File: src/rtl/alu_pkg.sv
// Shared definitions for the ALU result path: default bus widths used by the
// ALU top and by the result collector, and the unit tag encoding carried with
// every queued result.
package alu_pkg;

    localparam int ARITH_OUT_WIDTH = 32;
    localparam int LOGIC_OUT_WIDTH = 16;
    localparam int CMP_OUT_WIDTH   = 3;
    localparam int SHIFT_OUT_WIDTH = 16;
    localparam int RES_WIDTH       = 32;
    localparam int FIFO_DEPTH      = 4;
    localparam int COUNT_WIDTH     = $clog2(FIFO_DEPTH) + 1;
    localparam int TAG_WIDTH       = 2;

    localparam logic [TAG_WIDTH-1:0] TAG_ARITH = 2'b00;
    localparam logic [TAG_WIDTH-1:0] TAG_LOGIC = 2'b01;
    localparam logic [TAG_WIDTH-1:0] TAG_CMP   = 2'b10;
    localparam logic [TAG_WIDTH-1:0] TAG_SHIFT = 2'b11;

endpackage

File: src/rtl/alu_result_collector_if.sv
// Result drain port of the collector: head entry data/tag/carry, valid/ready
// handshake and current queue occupancy.
//   master : driven by the collector (RES_OUT, RES_TAG, RES_CARRY, RES_VALID, COUNT out; RES_READY in)
//   slave  : the consumer side (mirror of master)
interface alu_result_collector_if
    import alu_pkg::*;
#(
    parameter int RES_width   = RES_WIDTH,
    parameter int COUNT_width = COUNT_WIDTH
);
    logic [RES_width-1:0]   RES_OUT;
    logic [TAG_WIDTH-1:0]   RES_TAG;
    logic                   RES_CARRY;
    logic                   RES_VALID;
    logic                   RES_READY;
    logic [COUNT_width-1:0] COUNT;

    modport master (
        output RES_OUT, RES_TAG, RES_CARRY, RES_VALID, COUNT,
        input  RES_READY
    );

    modport slave (
        input  RES_OUT, RES_TAG, RES_CARRY, RES_VALID, COUNT,
        output RES_READY
    );
endinterface

File: src/rtl/alu_res_fifo.sv
// Generic synchronous show-ahead FIFO. The head entry is always presented on
// dout straight from storage; pop consumes it on the rising edge.
//   clk, rst_n : clock, asynchronous active-low reset (clears storage too)
//   push, din  : write request and data; accepted when not full, or when full
//                and a pop happens on the same edge
//   pop        : read request; ignored while empty
//   dout       : head entry
//   full, empty, count : occupancy status
module alu_res_fifo #(
    parameter int WIDTH = 8,
    parameter int DEPTH = 4
) (
    input  logic                     clk,
    input  logic                     rst_n,
    input  logic                     push,
    input  logic [WIDTH-1:0]         din,
    input  logic                     pop,
    output logic [WIDTH-1:0]         dout,
    output logic                     full,
    output logic                     empty,
    output logic [$clog2(DEPTH):0]   count
);
    localparam int PTR_W = $clog2(DEPTH);
    localparam int CNT_W = PTR_W + 1;

    logic [WIDTH-1:0] mem [DEPTH];
    logic [PTR_W-1:0] wr_ptr;
    logic [PTR_W-1:0] rd_ptr;
    logic             do_push;
    logic             do_pop;

    assign empty = (count == '0);
    assign full  = (count == CNT_W'(DEPTH));

    // A push into a full queue is allowed only when the head leaves on the
    // same edge; then wr_ptr == rd_ptr and the write replaces the popped slot.
    assign do_pop  = pop && !empty;
    assign do_push = push && (!full || do_pop);

    assign dout = mem[rd_ptr];

    always_ff @(posedge clk or negedge rst_n) begin
        if (!rst_n) begin
            for (int i = 0; i < DEPTH; i++) begin
                mem[i] <= '0;
            end
            wr_ptr <= '0;
            rd_ptr <= '0;
            count  <= '0;
        end else begin
            if (do_push) begin
                mem[wr_ptr] <= din;
                wr_ptr      <= wr_ptr + 1'b1;
            end
            if (do_pop) begin
                rd_ptr <= rd_ptr + 1'b1;
            end
            case ({do_push, do_pop})
                2'b10:   count <= count + 1'b1;
                2'b01:   count <= count - 1'b1;
                default: count <= count;
            endcase
        end
    end
endmodule

File: src/rtl/alu_result_collector.sv
// Collects ALU unit results: decodes the one-hot unit flags, forms a tagged
// 32-bit entry for the single active unit and queues it in a show-ahead FIFO
// drained over a valid/ready port. Multiple simultaneous flags and results
// dropped on a full queue raise sticky error flags.
//   CLK, RST                 : clock, asynchronous active-low reset
//   ARITH_OUT, Carry_out     : arithmetic result and carry
//   LOGIC_OUT, CMP_OUT, SHIFT_OUT : other unit results
//   ARITH/LOGIC/CMP/SHIFT_Flag    : unit-active flags
//   ERR_CLR                  : synchronous clear of the sticky errors
//   res (master)             : drain port (head entry, handshake, COUNT)
//   ERR_MULTI, ERR_OVF       : sticky error flags
module alu_result_collector
    import alu_pkg::*;
#(
    parameter int ARITH_OUT_width = ARITH_OUT_WIDTH,
    parameter int LOGIC_OUT_width = LOGIC_OUT_WIDTH,
    parameter int CMP_OUT_width   = CMP_OUT_WIDTH,
    parameter int SHIFT_OUT_width = SHIFT_OUT_WIDTH,
    parameter int RES_width       = RES_WIDTH,
    parameter int FIFO_DEPTH      = alu_pkg::FIFO_DEPTH
) (
    input  logic                       CLK,
    input  logic                       RST,
    input  logic [ARITH_OUT_width-1:0] ARITH_OUT,
    input  logic                       Carry_out,
    input  logic [LOGIC_OUT_width-1:0] LOGIC_OUT,
    input  logic [CMP_OUT_width-1:0]   CMP_OUT,
    input  logic [SHIFT_OUT_width-1:0] SHIFT_OUT,
    input  logic                       ARITH_Flag,
    input  logic                       LOGIC_Flag,
    input  logic                       CMP_Flag,
    input  logic                       SHIFT_Flag,
    input  logic                       ERR_CLR,
    alu_result_collector_if.master     res,
    output logic                       ERR_MULTI,
    output logic                       ERR_OVF
);
    localparam int ENTRY_W = TAG_WIDTH + 1 + RES_width;

    logic [3:0]           flags;
    logic                 multi;
    logic                 single;
    logic [RES_width-1:0] entry_data;
    logic [TAG_WIDTH-1:0] entry_tag;
    logic                 entry_carry;
    logic [ENTRY_W-1:0]   head;
    logic                 full;
    logic                 empty;
    logic                 ovf_evt;

    assign flags = {SHIFT_Flag, CMP_Flag, LOGIC_Flag, ARITH_Flag};

    // Clearing the lowest set bit leaves something only if two or more are set.
    assign multi  = |(flags & (flags - 4'd1));
    assign single = (flags != 4'd0) && !multi;

    // Selection is only consumed when exactly one flag is high, so the
    // if-chain order carries no priority meaning.
    always_comb begin
        entry_data  = '0;
        entry_tag   = TAG_ARITH;
        entry_carry = 1'b0;
        if (ARITH_Flag) begin
            entry_data  = RES_width'(ARITH_OUT);
            entry_tag   = TAG_ARITH;
            entry_carry = Carry_out;
        end else if (LOGIC_Flag) begin
            entry_data = RES_width'(LOGIC_OUT);
            entry_tag  = TAG_LOGIC;
        end else if (CMP_Flag) begin
            entry_data = RES_width'(CMP_OUT);
            entry_tag  = TAG_CMP;
        end else if (SHIFT_Flag) begin
            entry_data = RES_width'(SHIFT_OUT);
            entry_tag  = TAG_SHIFT;
        end
    end

    alu_res_fifo #(
        .WIDTH (ENTRY_W),
        .DEPTH (FIFO_DEPTH)
    ) u_fifo (
        .clk   (CLK),
        .rst_n (RST),
        .push  (single),
        .din   ({entry_tag, entry_carry, entry_data}),
        .pop   (res.RES_READY),
        .dout  (head),
        .full  (full),
        .empty (empty),
        .count (res.COUNT)
    );

    assign res.RES_VALID = !empty;
    assign res.RES_TAG   = head[ENTRY_W-1 -: TAG_WIDTH];
    assign res.RES_CARRY = head[RES_width];
    assign res.RES_OUT   = head[RES_width-1:0];

    // Full implies non-empty, so RES_READY alone tells whether a slot frees up.
    assign ovf_evt = single && full && !res.RES_READY;

    // A new error on the same edge as ERR_CLR keeps the flag set.
    always_ff @(posedge CLK or negedge RST) begin
        if (!RST) begin
            ERR_MULTI <= 1'b0;
            ERR_OVF   <= 1'b0;
        end else begin
            ERR_MULTI <= multi   || (ERR_MULTI && !ERR_CLR);
            ERR_OVF   <= ovf_evt || (ERR_OVF   && !ERR_CLR);
        end
    end
endmodule

File: src/flat_wrapper.sv
// flat-port wrapper written by rule: the top's interface ports become plain ports
module alu_result_collector_flat import alu_pkg::*;
#(
    parameter int ARITH_OUT_width = ARITH_OUT_WIDTH,
    parameter int LOGIC_OUT_width = LOGIC_OUT_WIDTH,
    parameter int CMP_OUT_width   = CMP_OUT_WIDTH,
    parameter int SHIFT_OUT_width = SHIFT_OUT_WIDTH,
    parameter int RES_width       = RES_WIDTH,
    parameter int FIFO_DEPTH      = alu_pkg::FIFO_DEPTH
)
  (CLK, RST, ARITH_OUT, Carry_out, LOGIC_OUT, CMP_OUT, SHIFT_OUT, ARITH_Flag, LOGIC_Flag, CMP_Flag, SHIFT_Flag, ERR_CLR, ERR_MULTI, ERR_OVF, res_RES_OUT, res_RES_TAG, res_RES_CARRY, res_RES_VALID, res_COUNT, res_RES_READY);
  alu_result_collector_if #(.RES_width(RES_width)) res_i ();
  input  logic CLK;
  input  logic RST;
  input  logic [ARITH_OUT_width-1:0] ARITH_OUT;
  input  logic Carry_out;
  input  logic [LOGIC_OUT_width-1:0] LOGIC_OUT;
  input  logic [CMP_OUT_width-1:0] CMP_OUT;
  input  logic [SHIFT_OUT_width-1:0] SHIFT_OUT;
  input  logic ARITH_Flag;
  input  logic LOGIC_Flag;
  input  logic CMP_Flag;
  input  logic SHIFT_Flag;
  input  logic ERR_CLR;
  output logic ERR_MULTI;
  output logic ERR_OVF;
  output wire logic [$bits(res_i.RES_OUT)-1:0] res_RES_OUT;
  output wire logic [$bits(res_i.RES_TAG)-1:0] res_RES_TAG;
  output wire logic [$bits(res_i.RES_CARRY)-1:0] res_RES_CARRY;
  output wire logic [$bits(res_i.RES_VALID)-1:0] res_RES_VALID;
  output wire logic [$bits(res_i.COUNT)-1:0] res_COUNT;
  input wire logic [$bits(res_i.RES_READY)-1:0] res_RES_READY;
  assign res_RES_OUT = res_i.RES_OUT;
  assign res_RES_TAG = res_i.RES_TAG;
  assign res_RES_CARRY = res_i.RES_CARRY;
  assign res_RES_VALID = res_i.RES_VALID;
  assign res_COUNT = res_i.COUNT;
  assign res_i.RES_READY = res_RES_READY;
  alu_result_collector #(.ARITH_OUT_width(ARITH_OUT_width), .LOGIC_OUT_width(LOGIC_OUT_width), .CMP_OUT_width(CMP_OUT_width), .SHIFT_OUT_width(SHIFT_OUT_width), .RES_width(RES_width), .FIFO_DEPTH(FIFO_DEPTH)) u_core (.CLK(CLK), .RST(RST), .ARITH_OUT(ARITH_OUT), .Carry_out(Carry_out), .LOGIC_OUT(LOGIC_OUT), .CMP_OUT(CMP_OUT), .SHIFT_OUT(SHIFT_OUT), .ARITH_Flag(ARITH_Flag), .LOGIC_Flag(LOGIC_Flag), .CMP_Flag(CMP_Flag), .SHIFT_Flag(SHIFT_Flag), .ERR_CLR(ERR_CLR), .res(res_i), .ERR_MULTI(ERR_MULTI), .ERR_OVF(ERR_OVF));
endmodule
File: config.mk
export PLATFORM = ihp-sg13g2
export DESIGN_NAME = alu_result_collector_flat
export DESIGN_NICKNAME = d
export VERILOG_FILES = /design/src/rtl/alu_pkg.sv /design/src/rtl/alu_result_collector_if.sv /design/src/rtl/alu_res_fifo.sv /design/src/rtl/alu_result_collector.sv /design/src/flat_wrapper.sv
export SDC_FILE = /design/constraint.sdc
export NUM_CORES = 1
export LEC_CHECK = 0
export ABC_AREA = 1
export BUFFER_PORTS_ARGS = -buffer_cell sg13g2_buf_2
export CAP_MARGIN = 20
export CORE_UTILIZATION = 46
export DETAILED_ROUTE_END_ITERATION = 8
export GPL_TIMING_DRIVEN = 0
export PLACE_DENSITY = 0.7
export SLEW_MARGIN = 20
export SYNTH_ARGS = -nofsm -noshare
export SYNTH_HDL_FRONTEND = slang
export SYNTH_SLANG_ARGS = --single-unit
File: constraint.sdc
create_clock -name CLK -period 0.9 [get_ports CLK]
set_input_delay 0.045 -clock CLK [delete_from_list [all_inputs] [get_ports CLK]]
set_output_delay 0.045 -clock CLK [all_outputs]
set_load 0.05 [all_outputs]
---- After elaboration in Yosys (flattened, before gate mapping) ----
Cells that the tools add are included.
storage, ports and cells
  output and inout port bits .............. 41
  register bits ........................... 149
operators by class
  reductions and logical operators ........ 20
  eq/ne operators ......................... 3
  $lt $le $gt $ge ......................... 3
  bitwise logic cells ..................... 3
  add/subtract/negate cells ............... 5
  muxes and demuxes ....................... 16
operators with widths
  cell                                                      number
  bitwise mux 140 bit                                       1
  two-way mux 35 bit                                        3
  two-way mux 32 bit                                        3
  binary-select mux 35 bit (select 2 bit)                   1
  demux 35 bit (select 2 bit)                               1
  two-way mux 16 bit                                        1
  logical AND 1 bit                                         8
  two-way mux 2 bit                                         4
  greater-or-equal comparator 3 bit, second input constant  2
  inverter 2 -> 3 bit                                       2
  one-hot mux 3 bit (2 select lines)                        1
  logical NOT 1 bit                                         5
  adder 2 x 1 -> 2 bit, second input constant               2
  AND 4 bit                                                 1
  nonzero test 4 bit                                        1
  OR reduction 4 bit                                        1
  subtractor 4 x 1 -> 4 bit, second input constant          1
  adder 3 x 1 -> 3 bit, second input constant               1
  equality test 3 bit, second input constant                1
  logical NOT 3 bit                                         1
  logical OR 1 bit                                          3
  < comparator 3 x 1 -> 1 bit, second input constant        1
  subtractor 3 x 1 -> 3 bit, second input constant          1
  equality test 2 x 1 -> 1 bit, second input constant       1
  other kinds (3)                                           3

---- Longest topological paths before layout ----
Gate-level depths: netlist (run 1).
  word-level depth ........................ 8
  depth in mapped cells ................... 11
  gate-level depth less buffers ........... 9

---- Modules after synthesis ----
Synthesis (run 1) repeated with hierarchy kept, for this count alone.
second synthesis, totals
  cell total of the unflattened synthesis .. 871
  area, all modules ....................... 14566.0 sq um
modules (own cells, without submodules)
  module                cells an instance  area each (sq um)  times used
  alu_res_fifo          734                13388.9            1
  alu_result_collector  137                1177.1             1

---- Worst setup path before layout (run 1) ----
No wires, ideal clock.
  kind .................................... register -> register
  from .................................... register u_core.u_fifo.count[0]
  to ...................................... register u_core.u_fifo.count[0]
  path slack .............................. -0.459 ns
  path buffers ............................ 0
  cell stages (with the launch flop) ...... 7
  data required time ...................... 0.770 ns
  setup time .............................. 0.130 ns
  period minus slack after synthesis ...... 1.359 ns
  arrival ................................. 1.229 ns
  path through ............................ dfrbpq_1 nor2_1 nand2_1 nand2_1 nor2b_1 nor2_1 xnor2_1
between the ends
  longest elaborated chain between the ends .. 7
  elaborated cells on any way between the ends .. 13
  those cells by class .................... 2 x add/sub; 3 x eq/ne; 1 x mux; 7 x reduce/logical
RTL lines
  what                                                                             line                source
  start, declared                                                                  alu_res_fifo.sv:21  output logic [$clog2(DEPTH):0] count
  start signal, assigned                                                           alu_res_fifo.sv:59  2'b10: count <= count + 1'b1;
  start signal, assigned                                                           alu_res_fifo.sv:60  2'b01: count <= count - 1'b1;
  start signal, assigned                                                           alu_res_fifo.sv:61  default: count <= count;
  logical NOT 3 bit *                                                              alu_res_fifo.sv:32  assign empty = (count == '0);
  logical NOT 1 bit *                                                              --
  named net res_RES_VALID                                                          flat_wrapper.sv:30  output wire logic [$bits(res_i.RES_VALID)-1:0] res_RES_VALID;
  logical AND 1 bit *                                                              alu_res_fifo.sv:37  assign do_pop = pop && !empty;
  logical OR 1 bit                                                                 alu_res_fifo.sv:38  assign do_push = push && (!full || do_pop);
  logical AND 1 bit                                                                alu_res_fifo.sv:38
  equality test 2 x 1 -> 1 bit / equality test 2 bit (equally long branches)       alu_res_fifo.sv:58  case ({do_push, do_pop})
  one-hot mux 3 bit (2 select lines) / nonzero test 2 bit (equally long branches)  --
Mark *: on every way through the listed nets, which the timed path passes. The rest lies on a longest branch.
A chain may end at the register's enable or synchronous reset.

---- Final worst setup path (run 1) ----
  from .................................... register u_core.u_fifo.rd_ptr[0]
  to ...................................... output port res_RES_OUT[0]
between the ends
  longest elaborated chain between the ends .. 4
RTL lines
  what                                                    line                source
  start, declared                                         alu_res_fifo.sv:28  logic [PTR_W-1:0] rd_ptr;
  start signal, assigned                                  alu_res_fifo.sv:56  rd_ptr <= rd_ptr + 1'b1;
  inverter 2 -> 3 bit (implied by the code)               alu_res_fifo.sv:40  assign dout = mem[rd_ptr];
  binary-select mux 35 bit (select 2 bit)                 alu_res_fifo.sv:40
  two-way mux 35 bit (implied by the code) (2 in series)  alu_res_fifo.sv:40
  end, declared                                           flat_wrapper.sv:27  output wire logic [$bits(res_i.RES_OUT)-1:0] res_RES_OUT;
No other way between the ends. The select of a mux whose other input is x is not followed.

==> results of run 1 <==
cells by family after synthesis:
family | Yosys count
buffers and inverters | 177
AND/OR/NAND/NOR | 272
AO/OA/AOI/OAI | 283
XOR/XNOR | 4
flip-flops | 149
timing repair:
item / in CTS / in global routing
hold buffers: 20 / 0
setup buffers: 66 / 51
pin swaps: 56 / 45
cloned: 0 / 0
endpoints found under the hold margin: 72 / 0
endpoints found under the setup margin: 181 / 184
gates resized for setup: 466 / 115
metal layers:
metal / global-route usage / share of wire
Metal2: 0.350 / 0.50
Metal3: 0.195 / 0.39
Metal4: 0.0171 / 0.11
Metal5: 0 / 0.00087
registers in the layout, indices dropped and copies added, names as in the netlist:
register,count
u_core.u_fifo.count,3
u_core.u_fifo.mem,140
u_core.ERR_OVF,1
u_core.u_fifo.wr_ptr,2
u_core.u_fifo.rd_ptr,2
u_core.ERR_MULTI,1
worst paths after layout:
| path | from | end | slack (ns) | depth (start not counted) |
|---|---|---|---|---|
| worst min-delay path | SHIFT_OUT[3] | u_core.u_fifo.mem[3] | 0.03 | 6 |
| min in group asynchronous | RST | u_core.u_fifo.mem[47] | 0.23 | 3 |
| worst max register to register | u_core.u_fifo.count[1] | u_core.u_fifo.mem[67] | -0.44 | 9 |
| max in group asynchronous | RST | u_core.u_fifo.mem[26] | 0.02 | 6 |
| worst max-delay path | u_core.u_fifo.rd_ptr[0] | res_RES_OUT[0] | -0.46 | 8 |
| worst min register to register | u_core.u_fifo.mem[63] | u_core.u_fifo.mem[63] | 0.29 | 2 |
layout by cell type (no fill, tap or decap), drive strengths merged:
| master | instances |
|---|---|
| dlygate4sd3 | 20 |
| xnor2 | 4 |
| a22oi | 48 |
| nand4 | 4 |
| buf | 387 |
| a21oi | 125 |
| nor3 | 1 |
| nand2 | 174 |
| dfrbpq | 149 |
| nor2 | 67 |
| nand3 | 2 |
| o21ai | 106 |
| a21o | 1 |
| inv | 126 |
| nand2b | 22 |
| nor2b | 1 |
| nand3b | 1 |
| a221oi | 3 |
power groups by stage:
stage	registers (mW)	logic [mW]	clock network, mW
3_5_place_dp	13.9	10.7	0
4_1_cts	13.9	17.1	7.74
2_1_floorplan	13.8	7.17	0
6_report	14.2	19.3	7.89
3_3_place_gp	13.9	10.1	0
5_1_grt	14.3	20.2	8.16
cell type report:
class | count | share of cell area
multi-input combinational | 559 | 0.252
inverter | 115 | 0.0290
buffer | 42 | 0.0553
sequential | 149 | 0.316
clock buffer | 49 | 0.0651
timing repair buffer | 316 | 0.279
clock inverter | 11 | 0.00259
critical path, cell delays in order, from the launching register on:
cell,delay [ns]
dfrbpq_2,0.22
buf_16,0.11
inv_16,0.05
buf_16,0.08
buf_16,0.07
buf_1,0.07
nand2_2,0.05
a22oi_1,0.14
buf_8,0.14
==> impl_metrics.ini, run 1 <==
[setup_path]
crit_path_end_kind = primary output
crit_arrival_ns = 1.32
start_kind = flop
path_class = flop to primary output
required_ns = 0.85
worstPathMaxFanout = 8

[detailed_routing]
wl_metal3_mm = 18.8
routed_wirelength_mm = 48.1
route.vias.total = 8560
wl_metal4_mm = 5.45
postRouteAntennaNets = 0
wire_per_inst_um = 38.7
drtIter0Drc = 930
wl_metal2_mm = 23.8
avgViaCountPerCell = 6.90
drc = 0
firstDrtPassIters = 5

[floorplan]
dieArea_um2 = 43200
rows = 45
taps = 0
fp.dieW_um = 208
die_h_um = 208
coreArea_um2 = 29300
io_pins = 117
initial_core_util = 0.469

[final_layout]
final_cells = 1241
fin_nets = 1308
final_core_util = 0.788
drive_gt1_frac = 0.461
multiInputGateArea_um2 = 5830
diodes = 0
nFillCells = 956
seqCellArea_um2 = 7310
fin_area_um2 = 23100
area_delta_synth_final_pct = 68.1

[pwr]
p_leak_nw = 711
swShare = 0.323
p_sw_mw = 13.4
pwr-share-comb = 0.466
intPower_mw = 28.0
power.total_mw = 41.4
power_frac_seq = 0.343
vdd_drop_max_mv = 26.2
power_density_nw_per_um2 = 1790
power.share.clock = 0.191

[cts]
clk_pin_slew_ns = 0.03
tritoncts = built
cts_max_level = 5
clk_latency_ns = 0.39
numClockSinks = 149
cts_buffers = 49
root_buffer = buf_8
cts_buffer_depth = 3

[synthesis]
netlist_area_um2 = 13700
yosysSeqAreaShare = 0.531
netlist.area_leader.share = 0.531
synth_nets = 961
muxShareOfSynthArea = 0
postSynthCellCount = 885
yosys_warnings = 1
synth.area.top_cells = dfrbpq_1, a21oi_1, nand2_1
synth_ff_type = dfrbpq_1
ys_types = 26
synth_compound_area_frac = 0.195
synth_most_common_cell = nand2_1
synth_top_cell_by_area = dfrbpq_1
synth_common_cells = nand2_1, dfrbpq_1, a21oi_1
synth_comb_area_leader = compound AO/OA/AOI/OAI gates
synth-xor-area-share = 0.00423
avgSynthCellArea_um2 = 15.5
ys_ff_latch = 149
synthSimpleGateAreaFrac = 0.162

[grt]
overflow = 0
grt_pass1_wl_mm = 64.4
grt_pass1_vias = 8127
grt_max_degree = 17
grt_use_total = 0.136
antenna_found_initial = 0

[sta]
hold_slack_ns = 0.0288
setup_viol = 181
layout_worst_path_cycle_share = 1.51
tightest_slew_ns = 0.417
drv_slew = 0
finalSetupTns_ns = -60.25
rsz0062_at_grt = true
fanout_violations = 1
finalCriticalPeriod_ns = 1.36
layout_setup_ws_ns = -0.462
hold_violations = 0
slew_headroom = 0.834
fmax_ghz = 0.734
clock_skew_ns = 0.0163

[place]
numPortBuffers = 114
dpl.hpwl_mm = 26.4
finalWeightedCongestion = 0.585
dpl_worst_slack_ns = -0.614
placed_cells = 1082
postPlaceCellArea_um2 = 16100

[outcome]
violations = fanout limit, setup timing
outcome = finished, violations left

[hold_path]
hp-class = primary input to flop

[job]
drv_cap = 0
Power figures use the tool's default switching activity.
==> run 2: changes to the inputs <==
PLACE_DENSITY = 0.68   (was 0.7)
clock period = 1.5 ns   (was 0.9 ns; I/O delays follow)
==> impl_metrics.ini, run 2 (same netlist as run 1, synthesis figures left out) <==
[pwr]
power_density_nw_per_um2 = 1110
p_leak_nw = 865
vdd_drop_max_mv = 14.1

[sta]
fanout_violations = 1
slew_headroom = 0.866
drv_slew = 0
fmax_ghz = 0.697
tightest_slew_ns = 0.337
clock_skew_ns = 0.00401
hold_violations = 0
layout_worst_path_cycle_share = 0.957
setup_viol = 0
layout_setup_ws_ns = 0.0652
finalCriticalPeriod_ns = 1.43

[final_layout]
final_common_cell = nand2_1
regMostFlops = u_core.u_fifo.mem
final_cells = 1160
fin_nets = 1227
nFillCells = 1501
diodes = 0
layout_common_cells = nand2_1, dfrbpq_1, buf_2
top_regs = u_core.u_fifo.mem x140, u_core.u_fifo.count x3
fin_area_um2 = 17800
largest_reg_flops = 140
final_core_util = 0.608
drive_gt1_frac = 0.255
area_delta_synth_final_pct = 29.7

[place]
postPlaceCellArea_um2 = 15400
numPortBuffers = 114
dpl.hpwl_mm = 25.3
dpl_worst_slack_ns = -0.0913
finalWeightedCongestion = 0.522
placed_cells = 1080

[cts]
cts_max_level = 5
clk_pin_slew_ns = 0.03
numClockSinks = 149
cts_buffer_depth = 3
tritoncts = built
cts_buffers = 49
root_buffer = buf_8
clk_latency_ns = 0.37

[hold_path]
hp-start = res_RES_READY
worst_hold_path.endpoint = u_core.u_fifo.rd_ptr[0]
hold_depth = 3
hp-class = primary input to flop

[floorplan]
coreArea_um2 = 29300
dieArea_um2 = 43200
taps = 0
fp.dieW_um = 208
initial_core_util = 0.469
die_h_um = 208
io_pins = 117
rows = 45

[setup_path]
crit_slowest_cell = buf_2
crit_path_end_kind = primary output
path_cells = buf_1 > buf_8 > inv_8 > buf_1 > buf_8 > nand2_1 > a22oi_1 > buf_2
reg2reg_from = u_core.u_fifo.count[0]
reg2reg_depth = 9
critPathMaxStageDelay_ns = 0.18
crit_buf_inv = 6
cp_top_family = buffers and inverters
required_ns = 1.42
start_kind = flop
path_class = flop to primary output
rr_endpoint = u_core.u_fifo.mem[130]
crit_arrival_ns = 1.36
r2r_setup_slack_ns = 0.07
worstPathMaxFanout = 8

[grt]
grt_pass1_vias = 7358
grt_pass1_wl_mm = 51.6
grt_use_total = 0.106
antenna_found_initial = 0
overflow = 0
grt_max_degree = 17

[detailed_routing]
avgViaCountPerCell = 6.09
postRouteAntennaNets = 0
drc = 0
drtIter0Drc = 398
routed_wirelength_mm = 34.2
route.vias.total = 7059
firstDrtPassIters = 5
wire_per_inst_um = 29.5

[outcome]
violations = fanout limit
outcome = finished, violations left

[job]
drv_cap = 0
==> run 2: how the worst max path moves through the flow <==
stage / endpoint / cells after the start / slack [ns] / start
after global routing: res_RES_OUT[18] / 8 / -0.05 / u_core.u_fifo.rd_ptr[0]
final: res_RES_OUT[18] / 8 / 0.07 / u_core.u_fifo.rd_ptr[0]
after global placement: u_core.u_fifo.mem[21] / 1 / -0.67 / RST
after floorplan: u_core.u_fifo.count[0] / 6 / 0.14 / u_core.u_fifo.count[0]
after detailed placement: res_RES_TAG[0] / 9 / -0.09 / u_core.u_fifo.rd_ptr[1]
after CTS: u_core.u_fifo.mem[31] / 10 / 0.001 / u_core.u_fifo.count[0]
==> run 2: routing by layer <==
| metal | global-route usage | vias up | wire, um |
|---|---|---|---|
| Metal3 | 0.177 | 220 | 15800 |
| Metal5 | 0 | - | 10 |
| Metal2 | 0.253 | 3278 | 16900 |
| Metal1 | - | 3559 | - |
| Metal4 | 0.00349 | 2 | 1420 |
==> run 2: repair_timing <==
item | 4_1_cts | 5_1_grt
endpoints found under the hold margin | 56 | 0
pin swaps | 5 | 7
hold buffers | 20 | 0
endpoints found under the setup margin | 48 | 161
setup buffers | 0 | 2
gates resized for setup | 79 | 37
==> run 2: area by class of cell <==
class / instances / area [um2] / share of cell area
inverter: 115 / 642 / 0.0360
buffer: 60 / 911 / 0.0511
timing repair buffer: 217 / 2430 / 0.137
clock buffer: 49 / 1500 / 0.0844
sequential: 149 / 7300 / 0.410
multi-input combinational: 559 / 4970 / 0.279
clock inverter: 11 / 59.9 / 0.00336
==> run 2: power breakdown <==
part	internal (mW)	switching (mW)
Sequential	7.70	0.559
Clock	3.18	1.43
Combinational	2.69	4.24
Total	13.6	6.23
==> run 2: worst min-delay path, cell delays in order <==
cell     delay (ns)
buf_2          0.06
nand2_1        0.14
xnor2_1        0.09
==> run 2: per-stage QoR <==
step	TNS, ns	power (mW)	hold WS [ns]
finish	0	19.8	0.0324
global route	-0.0606	20.7	0.00917
CTS	0	19.5	0.00775
detailed placement	-0.992	14.2	0.244
global placement	-95.72	13.9	0.227
floorplan	0	12.1	0.156
